==> src/rtl/ball_pkg.sv <==
// Shared types, geometry and colour constants for the jumping-ball engine.
package ball_pkg;

    typedef enum logic [1:0] {
        ST_IDLE = 2'd0,
        ST_RUN  = 2'd1,
        ST_OVER = 2'd2
    } state_e;

    typedef logic signed [10:0] coord_t;
    typedef logic signed [5:0]  vel_t;

    typedef struct packed {
        coord_t x;
        coord_t y;
        vel_t   vx;
        vel_t   vy;
    } ball_t;

    localparam int H_ACT       = 640;
    localparam int V_ACT       = 480;
    localparam int BALL_SZ     = 12;
    localparam int PAD_W       = 80;
    localparam int PAD_H       = 8;
    localparam int PAD_Y       = 460;
    localparam int PAD_STEP    = 6;
    localparam int GRAV        = 1;
    localparam int VMAX        = 15;
    localparam int JUMP_V      = 14;
    localparam int VX0         = 3;
    localparam int OVER_FRAMES = 120;

    localparam logic [11:0] BG      = 12'h000;
    localparam logic [11:0] BG_OVER = 12'h400;
    localparam logic [11:0] BALL    = 12'hFF0;
    localparam logic [11:0] PAD     = 12'h0FF;
    localparam logic [11:0] BAR     = 12'h0F0;

    localparam coord_t C_BALL_SZ  = coord_t'(BALL_SZ);
    localparam coord_t C_PAD_W    = coord_t'(PAD_W);
    localparam coord_t C_PAD_H    = coord_t'(PAD_H);
    localparam coord_t C_PAD_Y    = coord_t'(PAD_Y);
    localparam coord_t C_PAD_STEP = coord_t'(PAD_STEP);
    localparam coord_t C_X_MAX    = coord_t'(H_ACT - BALL_SZ);
    localparam coord_t C_PAD_MAX  = coord_t'(H_ACT - PAD_W);
    localparam coord_t C_FLOOR_Y  = coord_t'(PAD_Y - BALL_SZ);
    localparam coord_t C_V_ACT    = coord_t'(V_ACT);

    localparam vel_t V_GRAV = vel_t'(GRAV);
    localparam vel_t V_MAX  = vel_t'(VMAX);
    localparam vel_t V_JUMP = vel_t'(-JUMP_V);

    localparam ball_t BALL_PARK = '{x:  coord_t'((H_ACT - BALL_SZ) / 2),
                                    y:  coord_t'(0),
                                    vx: vel_t'(VX0),
                                    vy: vel_t'(0)};
    localparam coord_t PAD_X0 = coord_t'((H_ACT - PAD_W) / 2);

    // Half-open span test [lo, lo+len), signed.
    function automatic logic in_span(coord_t p, coord_t lo, coord_t len);
        return (p >= lo) && (p < lo + len);
    endfunction

endpackage

==> src/rtl/ball_engine_if.sv <==
// Pixel/timing/button bus between the VGA timing generator (master) and ball_engine (slave).
interface ball_engine_if;
    logic        pix_en;
    logic        frame_tick;
    logic        de;
    logic [9:0]  pos_x;
    logic [8:0]  pos_y;
    logic        btn_l;
    logic        btn_r;
    logic [11:0] rgb;
    logic [7:0]  score;
    logic [1:0]  state;

    modport master (output pix_en, frame_tick, de, pos_x, pos_y, btn_l, btn_r,
                    input  rgb, score, state);
    modport slave  (input  pix_en, frame_tick, de, pos_x, pos_y, btn_l, btn_r,
                    output rgb, score, state);
endinterface

==> src/rtl/ball_engine_btn_sync.sv <==
// btn_sync: two-flop synchronizer for an async push-button plus a one-clk rising-edge pulse.
module btn_sync (
    input  logic clk,
    input  logic rst_n,
    input  logic btn_i,
    output logic level_o,
    output logic rise_o
);
    logic [2:0] sync_q;

    always_ff @(posedge clk) begin
        if (!rst_n) sync_q <= '0;
        else        sync_q <= {sync_q[1:0], btn_i};
    end

    assign level_o = sync_q[1];
    assign rise_o  = sync_q[1] & ~sync_q[2];
endmodule

==> src/rtl/ball_engine.sv <==
// ball_engine: per-frame ball/paddle physics and registered pixel colour.
// Define SCORE_BAR_EN to draw the score bar across the top rows.
import ball_pkg::*;

module ball_engine (
    input  logic         clk,
    input  logic         rst_n,
    ball_engine_if.slave bus
);
    state_e      state_q, state_d;
    ball_t       ball_q, ball_d;
    coord_t      pad_q, pad_d;
    logic [7:0]  score_q, score_d;
    logic [6:0]  cnt_q, cnt_d;
    logic        pend_q, pend_d;
    logic [11:0] rgb_q, rgb_d;
    logic        lvl_l, lvl_r, rise_l, rise_r;

    btn_sync u_sync_l (.clk(clk), .rst_n(rst_n), .btn_i(bus.btn_l), .level_o(lvl_l), .rise_o(rise_l));
    btn_sync u_sync_r (.clk(clk), .rst_n(rst_n), .btn_i(bus.btn_r), .level_o(lvl_r), .rise_o(rise_r));

    coord_t bx, by, x_n, y_n, pad_n;
    vel_t   vx, vy, vy_n;
    logic signed [6:0] vy_inc;
    logic   floor_w, hit_w;

    assign bx = ball_q.x;
    assign by = ball_q.y;
    assign vx = ball_q.vx;
    assign vy = ball_q.vy;

    // Candidate next-frame geometry, used only while running.
    always_comb begin
        pad_n = pad_q;
        if (lvl_l && !lvl_r)      pad_n = pad_q - C_PAD_STEP;
        else if (lvl_r && !lvl_l) pad_n = pad_q + C_PAD_STEP;
        if (pad_n[10])                pad_n = '0;
        else if (pad_n > C_PAD_MAX)   pad_n = C_PAD_MAX;

        vy_inc  = 7'(vy) + 7'(V_GRAV);
        vy_n    = (vy_inc > 7'(V_MAX)) ? V_MAX : vy_inc[5:0];
        y_n     = by + coord_t'(vy_n);
        x_n     = bx + coord_t'(vx);
        floor_w = (y_n + C_BALL_SZ) >= C_PAD_Y;
        hit_w   = (x_n + C_BALL_SZ > pad_n) && (x_n < pad_n + C_PAD_W);
    end

    always_ff @(posedge clk) begin
        if (!rst_n) state_q <= ST_IDLE;
        else        state_q <= state_d;
    end

    always_comb begin
        state_d = state_q;
        if (bus.frame_tick) begin
            case (state_q)
                ST_IDLE: if (pend_q) state_d = ST_RUN;
                ST_RUN:  if (floor_w && !hit_w) state_d = ST_OVER;
                ST_OVER: if (cnt_q == 7'(OVER_FRAMES - 1)) state_d = ST_IDLE;
                default: state_d = ST_IDLE;
            endcase
        end
    end

    always_comb begin
        ball_d  = ball_q;
        pad_d   = pad_q;
        score_d = score_q;
        cnt_d   = cnt_q;
        pend_d  = pend_q;
        // An edge coincident with the tick only arms the start; the tick sees the old flag.
        if (state_q == ST_IDLE && (rise_l || rise_r)) pend_d = 1'b1;
        if (bus.frame_tick) begin
            case (state_q)
                ST_IDLE: begin
                    ball_d = BALL_PARK;
                    pad_d  = PAD_X0;
                    if (pend_q) begin
                        pend_d  = 1'b0;
                        score_d = '0;
                    end
                end
                ST_RUN: begin
                    pad_d = pad_n;
                    if (x_n[10]) begin
                        ball_d.x  = '0;
                        ball_d.vx = -vx;
                    end else if (x_n > C_X_MAX) begin
                        ball_d.x  = C_X_MAX;
                        ball_d.vx = -vx;
                    end else begin
                        ball_d.x  = x_n;
                    end
                    ball_d.y  = y_n;
                    ball_d.vy = vy_n;
                    if (y_n[10]) begin
                        ball_d.y  = '0;
                        ball_d.vy = '0;
                    end else if (floor_w && hit_w) begin
                        ball_d.y  = C_FLOOR_Y;
                        ball_d.vy = V_JUMP;
                        if (score_q != 8'hFF) score_d = score_q + 8'd1;
                    end else if (floor_w) begin
                        cnt_d = '0;
                    end
                end
                ST_OVER: begin
                    cnt_d = cnt_q + 7'd1;
                    if (state_d == ST_IDLE) begin
                        ball_d = BALL_PARK;
                        pad_d  = PAD_X0;
                    end
                end
                default: ;
            endcase
        end
    end

    coord_t px, py;
    assign px = coord_t'({1'b0, bus.pos_x});
    assign py = coord_t'({2'b00, bus.pos_y});

    // Later assignments take priority: background < bar < paddle < ball < blanking.
    always_comb begin
        rgb_d = (state_q == ST_OVER) ? BG_OVER : BG;
`ifdef SCORE_BAR_EN
        if (py < 11'sd4 && px < coord_t'({2'b00, score_q, 1'b0})) rgb_d = BAR;
`endif
        if (in_span(px, pad_q, C_PAD_W) && in_span(py, C_PAD_Y, C_PAD_H) && py < C_V_ACT) rgb_d = PAD;
        if (in_span(px, bx, C_BALL_SZ) && in_span(py, by, C_BALL_SZ)) rgb_d = BALL;
        if (!bus.de) rgb_d = BG;
    end

    always_ff @(posedge clk) begin
        if (!rst_n) begin
            ball_q  <= BALL_PARK;
            pad_q   <= PAD_X0;
            score_q <= '0;
            cnt_q   <= '0;
            pend_q  <= 1'b0;
            rgb_q   <= BG;
        end else begin
            ball_q  <= ball_d;
            pad_q   <= pad_d;
            score_q <= score_d;
            cnt_q   <= cnt_d;
            pend_q  <= pend_d;
            if (bus.pix_en) rgb_q <= rgb_d;
        end
    end

    assign bus.rgb   = rgb_q;
    assign bus.score = score_q;
    assign bus.state = state_q;
endmodule

==> src/flat_wrapper.sv <==
// flat-port wrapper written by rule: the top's interface ports become plain ports
module ball_engine_flat 
  (clk, rst_n, bus_pix_en, bus_frame_tick, bus_de, bus_pos_x, bus_pos_y, bus_btn_l, bus_btn_r, bus_rgb, bus_score, bus_state);
  ball_engine_if bus_i ();
  input  logic clk;
  input  logic rst_n;
  input wire logic [$bits(bus_i.pix_en)-1:0] bus_pix_en;
  input wire logic [$bits(bus_i.frame_tick)-1:0] bus_frame_tick;
  input wire logic [$bits(bus_i.de)-1:0] bus_de;
  input wire logic [$bits(bus_i.pos_x)-1:0] bus_pos_x;
  input wire logic [$bits(bus_i.pos_y)-1:0] bus_pos_y;
  input wire logic [$bits(bus_i.btn_l)-1:0] bus_btn_l;
  input wire logic [$bits(bus_i.btn_r)-1:0] bus_btn_r;
  output wire logic [$bits(bus_i.rgb)-1:0] bus_rgb;
  output wire logic [$bits(bus_i.score)-1:0] bus_score;
  output wire logic [$bits(bus_i.state)-1:0] bus_state;
  assign bus_i.pix_en = bus_pix_en;
  assign bus_i.frame_tick = bus_frame_tick;
  assign bus_i.de = bus_de;
  assign bus_i.pos_x = bus_pos_x;
  assign bus_i.pos_y = bus_pos_y;
  assign bus_i.btn_l = bus_btn_l;
  assign bus_i.btn_r = bus_btn_r;
  assign bus_rgb = bus_i.rgb;
  assign bus_score = bus_i.score;
  assign bus_state = bus_i.state;
  ball_engine u_core (.clk(clk), .rst_n(rst_n), .bus(bus_i));
endmodule
==> config.mk <==
export PLATFORM = asap7
export DESIGN_NAME = ball_engine_flat
export DESIGN_NICKNAME = d
export VERILOG_FILES = /design/src/rtl/ball_pkg.sv /design/src/rtl/ball_engine_if.sv /design/src/rtl/ball_engine_btn_sync.sv /design/src/rtl/ball_engine.sv /design/src/flat_wrapper.sv
export SDC_FILE = /design/constraint.sdc
export NUM_CORES = 1
export LEC_CHECK = 0
export BUFFER_PORTS_ARGS = -buffer_cell BUFx2_ASAP7_75t_R
export CAP_MARGIN = 40
export CELL_PAD_IN_SITES_DETAIL_PLACEMENT = 1
export CELL_PAD_IN_SITES_GLOBAL_PLACEMENT = 2
export CORE_MARGIN = 1
export CORE_UTILIZATION = 32
export CORNER = TC
export CTS_BUF_LIST = BUFx8_ASAP7_75t_R
export DETAILED_ROUTE_END_ITERATION = 10
export PLACE_DENSITY = 0.66
export SLEW_MARGIN = 5
export SYNTH_ARGS = -nofsm -noshare
export SYNTH_HDL_FRONTEND = slang
export SYNTH_HIERARCHICAL = 1
export SYNTH_MINIMUM_KEEP_SIZE = 0
export SYNTH_SLANG_ARGS = --single-unit
==> constraint.sdc <==
# times in ps, capacitances in fF
create_clock -name clk -period 1268 [get_ports clk]
set_input_delay 317 -clock clk [delete_from_list [all_inputs] [get_ports clk]]
set_output_delay 317 -clock clk [all_outputs]
set_load 0.5 [all_outputs]
==> flow_metrics.py, run 1 <==
metrics = {
    "drt": {
        "drt_iter0_drc": 203,
        "dr_wl_m4_um": 95,
        "post_drt_wl_per_cell_um": 2.62,
        "wl_m3_mm": 1.43,
        "via_per_inst": 8.01,
        "top_layer": "M5",
        "drc": 0,
        "drt.antenna.violating_nets": 0,
        "wl_m2_mm": 1.26,
        "dr.pass1.iters": 4,
        "dr_total_vias": 8694,
        "routed_wl_mm": 2.84,
    },
    "floorplan": {
        "die_w_um": 20.6,
        "dieArea_um2": 423,
        "coreArea_um2": 340,
        "die_h_um": 20.6,
        "rows": 68,
        "start_util_pct": 32.4,
        "io_pins": 48,
    },
    "clock_tree": {
        "cts_sinks": 70,
        "htreeDepth": 3,
        "cts_buffers": 9,
        "clk_path_buf_depth": 2,
        "hold_buffers": 0,
        "cts_tree": "built",
        "postCtsResizedCells": 0,
        "cts_root_buf": "BUFx8",
        "path_clk_slew_ps": 18,
        "insertion_delay_ps": 58,
        "post-cts-setup-buffers": 0,
    },
    "synth": {
        "synthFlopType": "DFFHQNx1",
        "synthTopCellsByArea": "DFFHQNx1 19%, XNOR2x2 6.3%, AO21x1 6.0%",
        "synthArstFlopShare_pct": 0,
        "syn_avg_cell_area_um2": 0.116,
        "yosys.area.top_type_share_pct": 18.5,
        "yosysUniqueCellTypes": 48,
        "yosysWarningCount": 35,
        "synth_commonest_cells": "87 x INVx1, 75 x AO21x1, 70 x DFFHQNx1, 60 x AND2x2, 60 x OA21x2",
        "ys_seq_elements": 70,
        "yosys.area.top_type": "DFFHQNx1",
        "yosysSeqAreaShare_pct": 18.5,
        "yosysMostFrequentCell": "INVx1",
        "syn_nets": 986,
        "synth_area_um2": 110,
        "syn_inst": 953,
    },
    "place": {
        "place_congestion": 0.566,
        "preCtsSetupSlack_ps": 427,
        "dpl.hpwl_mm": 2.15,
        "portBuffers": 47,
    },
    "critical_path": {
        "critical_path.slowest_cell": "FAx1",
        "cpMostUsedCell": "FAx1",
        "reg2reg_to": "u_core/cnt_q[2]",
        "worstPathArrival_ps": 905,
        "rr_worst_depth": 20,
        "crit_required_ps": 1321,
        "worst-path-buf-inv": 3,
        "crit_path_max_fanout": 13,
        "cp_slowest_stage_delay_ps": 119,
        "crit_chain": "NOR2x1 > FAx1 > FAx1 > INVx1 > MAJx2 > MAJx2 > INVx1 > FAx1 > FAx1 > INVx1 > OR5x1 > AO21x1 > XNOR2x2 > AOI22x1 > AND4x1 > AO31x2 > AO21x1 > OR3x1 > AOI21x1 > OA211x2",
        "cp_top_family": "adder cells",
        "r2r_start": "u_core/vx[0]",
        "path_class": "reg -> reg",
        "end_kind": "register",
        "cp-start-kind": "register",
        "r2r_slack_ps": 416,
    },
    "run": {
        "maxCapViolCount": 0,
    },
    "global_route": {
        "grt_start_max_net_pins": 58,
        "grt.total_usage_pct": 8.01,
        "overflow": 0,
        "grt_pass1_wl_mm": 4.37,
        "grt_pass1_vias": 8119,
    },
    "worst_hold_path": {
        "hold_path_depth": 2,
        "min_to": "u_core/u_sync_r/sync_q[1]",
        "worst_hold_path_type": "reg -> reg",
        "hp-start": "u_core/u_sync_r/sync_q[0]",
    },
    "power": {
        "cellPowerDensity_nw_per_um2": 1840,
        "leakage_nw": 110,
        "peakVddDrop_v": 0.000546,
    },
    "outcome": {
        "status": "finished, final reports clean",
    },
    "sta": {
        "skew_ps": 5.35,
        "setup_slack_ps": 416,
        "maxSlewViolCount": 0,
        "worst_pin_slew_ps": 225,
        "final-setup-viol-count": 0,
        "rsz0062_at_grt": "false",
        "fin_hold_ws_ps": 60.7,
        "max_slew_margin_pct": 29.5,
        "fin_crit_sh_pct": 67.2,
        "fmax_mhz": 1170,
        "finalHoldViolations": 0,
        "period_needed_ps": 852,
        "tns_ps": 0,
    },
    "finish": {
        "final_net_count": 978,
        "drive_gt1_share_pct": 37.6,
        "area_growth_pct": 4.33,
        "num_antenna_cells": 0,
        "fin_util_pct": 33.8,
    },
}
worst register-to-register path: stages (launching register included):
cell and delay, ps:
DFFHQNx1 78, NOR2x1 28, FAx1 33, FAx1 27, INVx1 26, MAJx2 29
MAJx2 23, INVx1 12, FAx1 54, FAx1 119, INVx1 44, OR5x1 55
AO21x1 29, XNOR2x2 28, AOI22x1 18, AND4x1 35, AO31x2 27, AO21x1 21
OR3x1 63, AOI21x1 48, OA211x2 52
how the worst max path moves through the flow:
stage	from	endpoint	slack, ps	cells past startpoint
final	u_core/vx[0]	u_core/cnt_q[2]	416	20
after floorplan	u_core/vx[0]	u_core/cnt_q[2]	537	22
after global routing	u_core/vx[0]	u_core/bus.score[1]	383	20
after CTS	u_core/vx[0]	u_core/bus.score[6]	424	20
after global placement	u_core/vx[0]	u_core/bus.score[1]	440	20
after detailed placement	u_core/vx[0]	u_core/bus.score[1]	427	20
sequential cells by signal, indices dropped and copies added (netlist names):
signal,flops
u_core/by,10
u_core/pad_q,10
u_core/vy,6
u_core/bx,10
u_core/vx,6
u_core/pend_q,1
u_core/bus.rgb,4
u_core/cnt_q,7
u_core/u_sync_r/sync_q,3
u_core/u_sync_l/sync_q,3
u_core/bus.state,2
u_core/bus.score,8
metrics by stage:
stage	area, um2	cells	power (W)
after floorplan	110	953	0.000144
after global placement	112	1069	0.000155
after detailed placement	112	1070	0.000155
after CTS	115	1086	0.000212
after global routing	115	1086	0.000219
final	115	1086	0.000211
cell type report:
type	count	area [um2]
Fill cell	2026	225
Multi-Input combinational cell	723	80.2
Sequential cell	70	20.4
Inverter	90	4.04
Tap cell	136	3.97
Timing Repair Buffer	51	3.83
Clock buffer	9	1.57
Clock inverter	7	0.919
power by group:
group | switching, W | internal, W
combinational | 0.0000426 | 0.0000384
clock | 0.0000309 | 0.0000275
sequential | 0.00000385 | 0.0000676
total | 0.0000774 | 0.000133
placed cells by master (no fill, tap or decap), types with 13 or more instances in the layout:
| cell | netlist | layout |
|---|---|---|
| AND2x2 | 60 | 60 |
| AND3x1 | 47 | 47 |
| AND4x1 | 27 | 27 |
| AND5x1 | 13 | 13 |
| AO21x1 | 75 | 75 |
| AO221x1 | 16 | 16 |
| AOI21x1 | 21 | 21 |
| BUFx2 | 59 | 47 |
| DFFHQNx1 | 70 | 70 |
| INVx1 | 87 | 87 |
| MAJx2 | 23 | 23 |
| NAND2x1 | 46 | 46 |
| NOR2x1 | 52 | 52 |
| OA211x2 | 39 | 39 |
| OA21x2 | 60 | 60 |
| OAI21x1 | 19 | 19 |
| OR2x2 | 22 | 22 |
| OR3x1 | 45 | 45 |
| OR4x1 | 14 | 14 |
| XNOR2x2 | 43 | 43 |
logic make-up (layout without fill, tap and decap cells):
kind of cell,Yosys count,in the layout,share of synthesized area (%)
compound gates,294,294,31.6
xor+xnor,48,48,7.00
fa+ha+maj,30,30,4.04
buf+inv,160,157,8.68
flops,70,70,18.5
simple gates,351,351,30.2
routing by layer:
metal / up-vias / global-route usage [%]
M4: 51 / 1.30
M7: - / 0
M2: 4993 / 18.7
M1: 3397 / -
M5: 0 / 1.56
M6: 0 / 0
M3: 253 / 17.0
Note: power is estimated with default switching activity, not from simulation.
==> run 2, diff against run 1 <==
- ABC_AREA: not set -> 1
- clock period: 1268 -> 890 ps (I/O delays scaled with it)
==> run 2 against run 1 <==
Non-clock buffer count grew 3. Global-route usage shrank 0.82 points. Via count down 9.7%. Hold slack worse by 6.6 ps. Sequential power increased by 57%. Wire length shrank 13%. Sequential cell count did not move. Clock skew fell by 1.7 ps. Final area grew 2.3%. Cell count rose by 5.3%. First-iteration DRC count decreased by 30%. Critical path type unchanged. Highest routed layer unchanged.
==> flow_metrics.py, run 2 <==
metrics = {
    "drt": {
        "wl_m3_mm": 1.10,
        "routed_wl_mm": 2.47,
        "drc": 0,
        "wl_m2_mm": 1.24,
        "via_per_inst": 6.86,
        "dr.pass1.iters": 4,
        "drt_iter0_drc": 143,
        "top_layer": "M5",
        "post_drt_wl_per_cell_um": 2.16,
        "drt.antenna.violating_nets": 0,
        "dr_wl_m4_um": 89,
        "dr_total_vias": 7847,
    },
    "synth": {
        "yosys.area.top_type_share_pct": 18.4,
        "yosysWarningCount": 35,
        "synth_commonest_cells": "143 x INVx1, 112 x NOR2x1, 100 x NAND2x1, 70 x DFFHQNx1, 62 x AOI21x1",
        "yosys.area.top_type": "DFFHQNx1",
        "yosysSeqAreaShare_pct": 18.4,
        "synthFlopType": "DFFHQNx1",
        "synth_area_um2": 111,
        "syn_nets": 1017,
        "yosysUniqueCellTypes": 43,
        "syn_avg_cell_area_um2": 0.113,
        "synthArstFlopShare_pct": 0,
        "synthTopCellsByArea": "DFFHQNx1 18%, NOR2x1 8.8%, NAND2x1 7.9%",
        "yosysMostFrequentCell": "INVx1",
        "ys_seq_elements": 70,
        "syn_inst": 984,
    },
    "worst_hold_path": {
        "min_to": "u_core/u_sync_l/sync_q[1]",
        "worst_hold_path_type": "reg -> reg",
        "hold_path_depth": 1,
        "hp-start": "u_core/u_sync_l/sync_q[0]",
    },
    "power": {
        "cellPowerDensity_nw_per_um2": 3270,
        "p_total_w": 0.000384,
        "peakVddDrop_v": 0.000877,
        "leakage_nw": 96.4,
    },
    "sta": {
        "fmax_mhz": 1200,
        "setup_slack_ps": 60.0,
        "worst_pin_slew_ps": 219,
        "skew_ps": 3.63,
        "final-setup-viol-count": 0,
        "rsz0062_at_grt": "false",
        "fin_hold_ws_ps": 54.1,
        "period_needed_ps": 830,
        "fin_crit_sh_pct": 93.3,
        "finalHoldViolations": 0,
        "tns_ps": 0,
        "max_slew_margin_pct": 31.7,
        "maxSlewViolCount": 0,
    },
    "critical_path": {
        "rr_worst_depth": 26,
        "worstPathArrival_ps": 879,
        "crit_required_ps": 939,
        "r2r_slack_ps": 60,
        "r2r_start": "u_core/vx[0]",
        "worst-path-buf-inv": 4,
        "path_class": "reg -> reg",
        "reg2reg_to": "u_core/cnt_q[5]",
        "cpMostUsedCell": "FAx1",
        "crit_path_max_fanout": 9,
        "cp_top_family": "simple AND/OR/NAND/NOR gates",
        "cp-start-kind": "register",
        "end_kind": "register",
        "critical_path.slowest_cell": "FAx1",
        "cp_slowest_stage_delay_ps": 88,
    },
    "place": {
        "portBuffers": 47,
        "dpl.hpwl_mm": 1.94,
        "preCtsSetupSlack_ps": 60.1,
        "place_congestion": 0.542,
    },
    "finish": {
        "fillCellCount": 2098,
        "seqCellArea_um2": 20.4,
        "final_net_count": 1036,
        "layout_common_cells": "144 x INVx1, 112 x NOR2x1, 100 x NAND2x1, 70 x DFFHQNx1, 62 x AOI21x1",
        "num_antenna_cells": 0,
        "drive_gt1_share_pct": 27.5,
        "layout_commonest_cell": "INVx1",
        "multi_input_area_um2": 79.6,
        "area_growth_pct": 6.23,
    },
    "floorplan": {
        "die_w_um": 20.6,
        "dieArea_um2": 425,
        "coreArea_um2": 341,
        "rows": 68,
        "io_pins": 48,
        "start_util_pct": 32.5,
        "die_h_um": 20.6,
    },
    "clock_tree": {
        "cts_root_buf": "BUFx8",
        "post-cts-setup-buffers": 0,
        "insertion_delay_ps": 56,
        "htreeDepth": 3,
        "cts_sinks": 70,
        "cts_tree": "built",
        "path_clk_slew_ps": 17,
        "hold_buffers": 0,
        "clk_path_buf_depth": 2,
        "cts_buffers": 9,
        "postCtsResizedCells": 0,
    },
    "run": {
        "maxCapViolCount": 0,
    },
    "global_route": {
        "grt_pass1_vias": 7410,
        "grt.total_usage_pct": 7.19,
        "overflow": 0,
        "grt_start_max_net_pins": 42,
        "grt_pass1_wl_mm": 3.91,
    },
    "outcome": {
        "status": "finished, final reports clean",
    },
}
run 2: cell types whose count changed in the layout (fill, tap and decap cells not counted), moves of 32 or more:
cell     before  now
XOR2x2        4   53
NOR2x1       52  112
OAI21x1      19   51
AOI21x1      21   62
INVx1        87  144
OR3x1        45   11
XNOR2x2      43    9
NAND2x1      46  100
run 2: layout make-up:
class / count / area share (%)
multi-input cells: 712 / 67.6
well taps: 136 / 3.37
repair buffers: 54 / 3.53
inverters: 156 / 6.10
clock buffers: 12 / 1.78
flip-flops and latches: 70 / 17.3
clock inverters: 4 / 0.223
run 2: where the power goes:
part | internal, W | leakage (nW) | switching, W
clock network | 0.0000470 | 3.12 | 0.0000379
logic | 0.0000787 | 77.7 | 0.000108
registers | 0.000102 | 15.6 | 0.0000104
run 2: layer usage:
layer | up-vias | global-route usage (%)
M6 | 0 | 0
M2 | 4412 | 19.2
M7 | - | 0
M4 | 25 | 1.28
M1 | 3228 | -
M3 | 182 | 12.9
M5 | 0 | 1.72
run 2: kinds of logic (layout without fill, tap and decap cells):
kind of cell             count (synthesis)  in the layout  synth area share (%)
AO/OA/AOI/OAI                          283            283                  29.4
XOR/XNOR                                63             63                  9.14
adder cells (fa/ha/maj)                 12             12                  1.88
buffers and inverters                  202            226                  9.71
flip-flops                              70             70                  18.4
AND/OR/NAND/NOR                        354            354                  31.5
run 2: stage by stage:
| step | util [%] | instances | instance area, um2 |
|---|---|---|---|
| floorplan | - | 984 | 111 |
| global route | 34.5 | 1144 | 118 |
| global placement | 33.8 | 1128 | 115 |
| CTS | 34.5 | 1144 | 118 |
| detailed placement | 33.8 | 1128 | 115 |
| finish | 34.5 | 1144 | 118 |
run 2: worst max-delay path by stage:
stage,start,to,slack [ps],depth (start not counted)
2_1_floorplan,u_core/vx[0],u_core/cnt_q[3],137,26
3_3_place_gp,u_core/vx[0],u_core/cnt_q[5],68,26
3_5_place_dp,u_core/vx[0],u_core/cnt_q[1],60,26
4_1_cts,u_core/vx[0],u_core/cnt_q[5],54,26
5_1_grt,u_core/vx[0],u_core/cnt_q[5],11,26
6_report,u_core/vx[0],u_core/cnt_q[5],60,26
run 2: worst reg2reg max path, delay by kind of cell, from the launching register on:
family                   cells  stage delay, ps
adder cells (fa/ha/maj)      4             189
flip-flops                   1              70
AO/OA/AOI/OAI                7             185
AND/OR/NAND/NOR             10             228
XOR/XNOR                     1              32
buffers and inverters        4             120
==> run 3, diff against run 2 <==
- CORE_UTILIZATION: 32 -> 41
- PLACE_DENSITY: 0.66 -> 0.82
==> run 3 against run 2 <==
Sequential share of layout area about the same. Sequential cell count stayed put. Core utilization is 9.8 points higher. Wire length fell by 7.1%. Register-to-register slack worse by 5 ps. Setup slack worse by 4.8 ps. Cell count fell by 1.5%. Count of clock-buffer cells in the layout shrank 3. Die area is 20% lower. Critical path depth unchanged. Sequential power about the same. Maximum frequency down 0.58%. Largest power group unchanged.
==> flow_metrics.py, run 3 (synthesized netlist as in run 2, its figures left out) <==
metrics = {
    "place": {
        "portBuffers": 47,
        "place_congestion": 0.577,
        "placed_area_um2": 115,
        "dpl.hpwl_mm": 1.82,
        "place_inst": 1111,
    },
    "power": {
        "p_comb_share_pct": 49.1,
        "pwr-share-clk_pct": 21.4,
        "switchingPower_w": 0.000161,
        "switching_share_pct": 42.4,
        "power_frac_seq_pct": 29.4,
        "peakVddDrop_v": 0.00118,
        "intPower_w": 0.000219,
        "cellPowerDensity_nw_per_um2": 3240,
        "leakage_nw": 96.0,
    },
    "floorplan": {
        "rows": 60,
        "die_h_um": 18.4,
        "io_pins": 48,
        "start_util_pct": 41.8,
        "die_w_um": 18.4,
        "coreArea_um2": 265,
        "dieArea_um2": 340,
    },
    "drt": {
        "dr.pass1.iters": 4,
        "drt_iter0_drc": 111,
        "drt.antenna.violating_nets": 0,
        "via_per_inst": 6.87,
        "drc": 0,
        "routed_wl_mm": 2.30,
        "dr_total_vias": 7745,
        "post_drt_wl_per_cell_um": 2.04,
    },
    "clock_tree": {
        "postCtsResizedCells": 0,
        "post-cts-setup-buffers": 0,
        "clk_path_buf_depth": 2,
        "insertion_delay_ps": 56,
        "hold_buffers": 0,
        "path_clk_slew_ps": 18,
        "cts_tree": "built",
        "cts_buffers": 9,
        "htreeDepth": 3,
        "cts_sinks": 70,
        "cts_root_buf": "BUFx8",
    },
    "run": {
        "maxCapViolCount": 0,
    },
    "worst_hold_path": {
        "hold_path_depth": 1,
        "worst_hold_path_type": "reg -> reg",
    },
    "sta": {
        "rsz0062_at_grt": "false",
        "tns_ps": 0,
        "fmax_mhz": 1200,
        "max_slew_margin_pct": 36.4,
        "period_needed_ps": 835,
        "fin_crit_sh_pct": 93.8,
        "skew_ps": 4.42,
        "maxSlewViolCount": 0,
        "final-setup-viol-count": 0,
        "worst_pin_slew_ps": 203,
        "fin_hold_ws_ps": 53.7,
        "finalHoldViolations": 0,
    },
    "outcome": {
        "status": "finished, final reports clean",
    },
    "critical_path": {
        "end_kind": "register",
        "crit_required_ps": 938,
        "rr_worst_depth": 26,
        "path_class": "reg -> reg",
        "crit_path_max_fanout": 9,
        "cp-start-kind": "register",
        "worstPathArrival_ps": 883,
    },
    "finish": {
        "area_growth_pct": 6.00,
        "drive_gt1_share_pct": 27.6,
        "final_cells": 1127,
        "final_net_count": 1035,
        "num_antenna_cells": 0,
        "design_area_um2": 117,
        "layout_common_cells": "142 x INVx1, 112 x NOR2x1, 100 x NAND2x1, 70 x DFFHQNx1, 62 x AOI21x1",
        "layout_commonest_cell": "INVx1",
        "fillCellCount": 1858,
    },
    "global_route": {
        "grt_start_max_net_pins": 42,
        "grt.total_usage_pct": 8.27,
        "grt_pass1_vias": 7592,
        "overflow": 0,
        "grt_pass1_wl_mm": 3.71,
    },
}
run 3: metal layers:
layer / vias to the layer above / GRT usage [%] / wire length [um] / share of wire (%)
M4: 25 / 1.73 / 120 / 5.2
M7: - / 0 / 0 / 0
M6: 0 / 0 / 0 / 0
M5: 0 / 1.60 / 35 / 1.5
M3: 209 / 15.8 / 1070 / 46
M1: 3225 / - / - / -
M2: 4286 / 21.2 / 1080 / 47
run 3: metrics by stage:
stage               power (W)  util, %  setup WS (ps)
floorplan            0.000281        -            137
global placement     0.000302     43.3           75.8
detailed placement   0.000303     43.3           65.1
CTS                  0.000383     44.3           57.2
global route         0.000395     44.3           11.8
finish               0.000380     44.3           55.1
run 3: area by class of cell:
cell class / count / area, um2 / area share, %
sequential: 70 / 20.4 / 17.4
multi-input combinational: 712 / 79.6 / 67.8
clock buffer: 9 / 1.57 / 1.34
inverter: 156 / 7.17 / 6.11
clock inverter: 7 / 1.09 / 0.931
tap: 120 / 3.50 / 2.98
timing repair buffer: 53 / 4.07 / 3.46
run 3: power by group through the flow:
stage | logic, W | clock network, W | registers, W
finish | 0.000187 | 0.0000815 | 0.000112
global route | 0.000197 | 0.0000862 | 0.000112
CTS | 0.000188 | 0.0000829 | 0.000112
detailed placement | 0.000187 | 0 | 0.000115
global placement | 0.000187 | 0 | 0.000115
floorplan | 0.000172 | 0 | 0.000110
run 3: critical path: stages, from the launching register on:
cell,delay (ps)
DFFHQNx1,71
NOR2x1,25
FAx1,32
FAx1,31
INVx1,27
AOI22x1,12
AO22x1,35
FAx1,39
FAx1,90
INVx1,51
NOR2x1,33
NAND2x1,24
NOR2x1,20
XOR2x2,31
AND2x2,19
AO21x1,26
AOI211x1,19
AO31x2,24
INVx1,12
NAND2x2,21
NOR2x2,17
NAND2x2,28
NAND2x2,19
AOI21x1,57
INVx4,27
NAND2x1,19
AOI21x1,12
run 3: worst paths after layout:
path	from	endpoint	slack, ps
hold reg to reg	u_core/u_sync_r/sync_q[0]	u_core/u_sync_r/sync_q[1]	54
hold / removal	u_core/u_sync_r/sync_q[0]	u_core/u_sync_r/sync_q[1]	54
setup reg to reg	u_core/vx[0]	u_core/cnt_q[1]	55
setup / recovery	u_core/vx[0]	u_core/cnt_q[1]	55
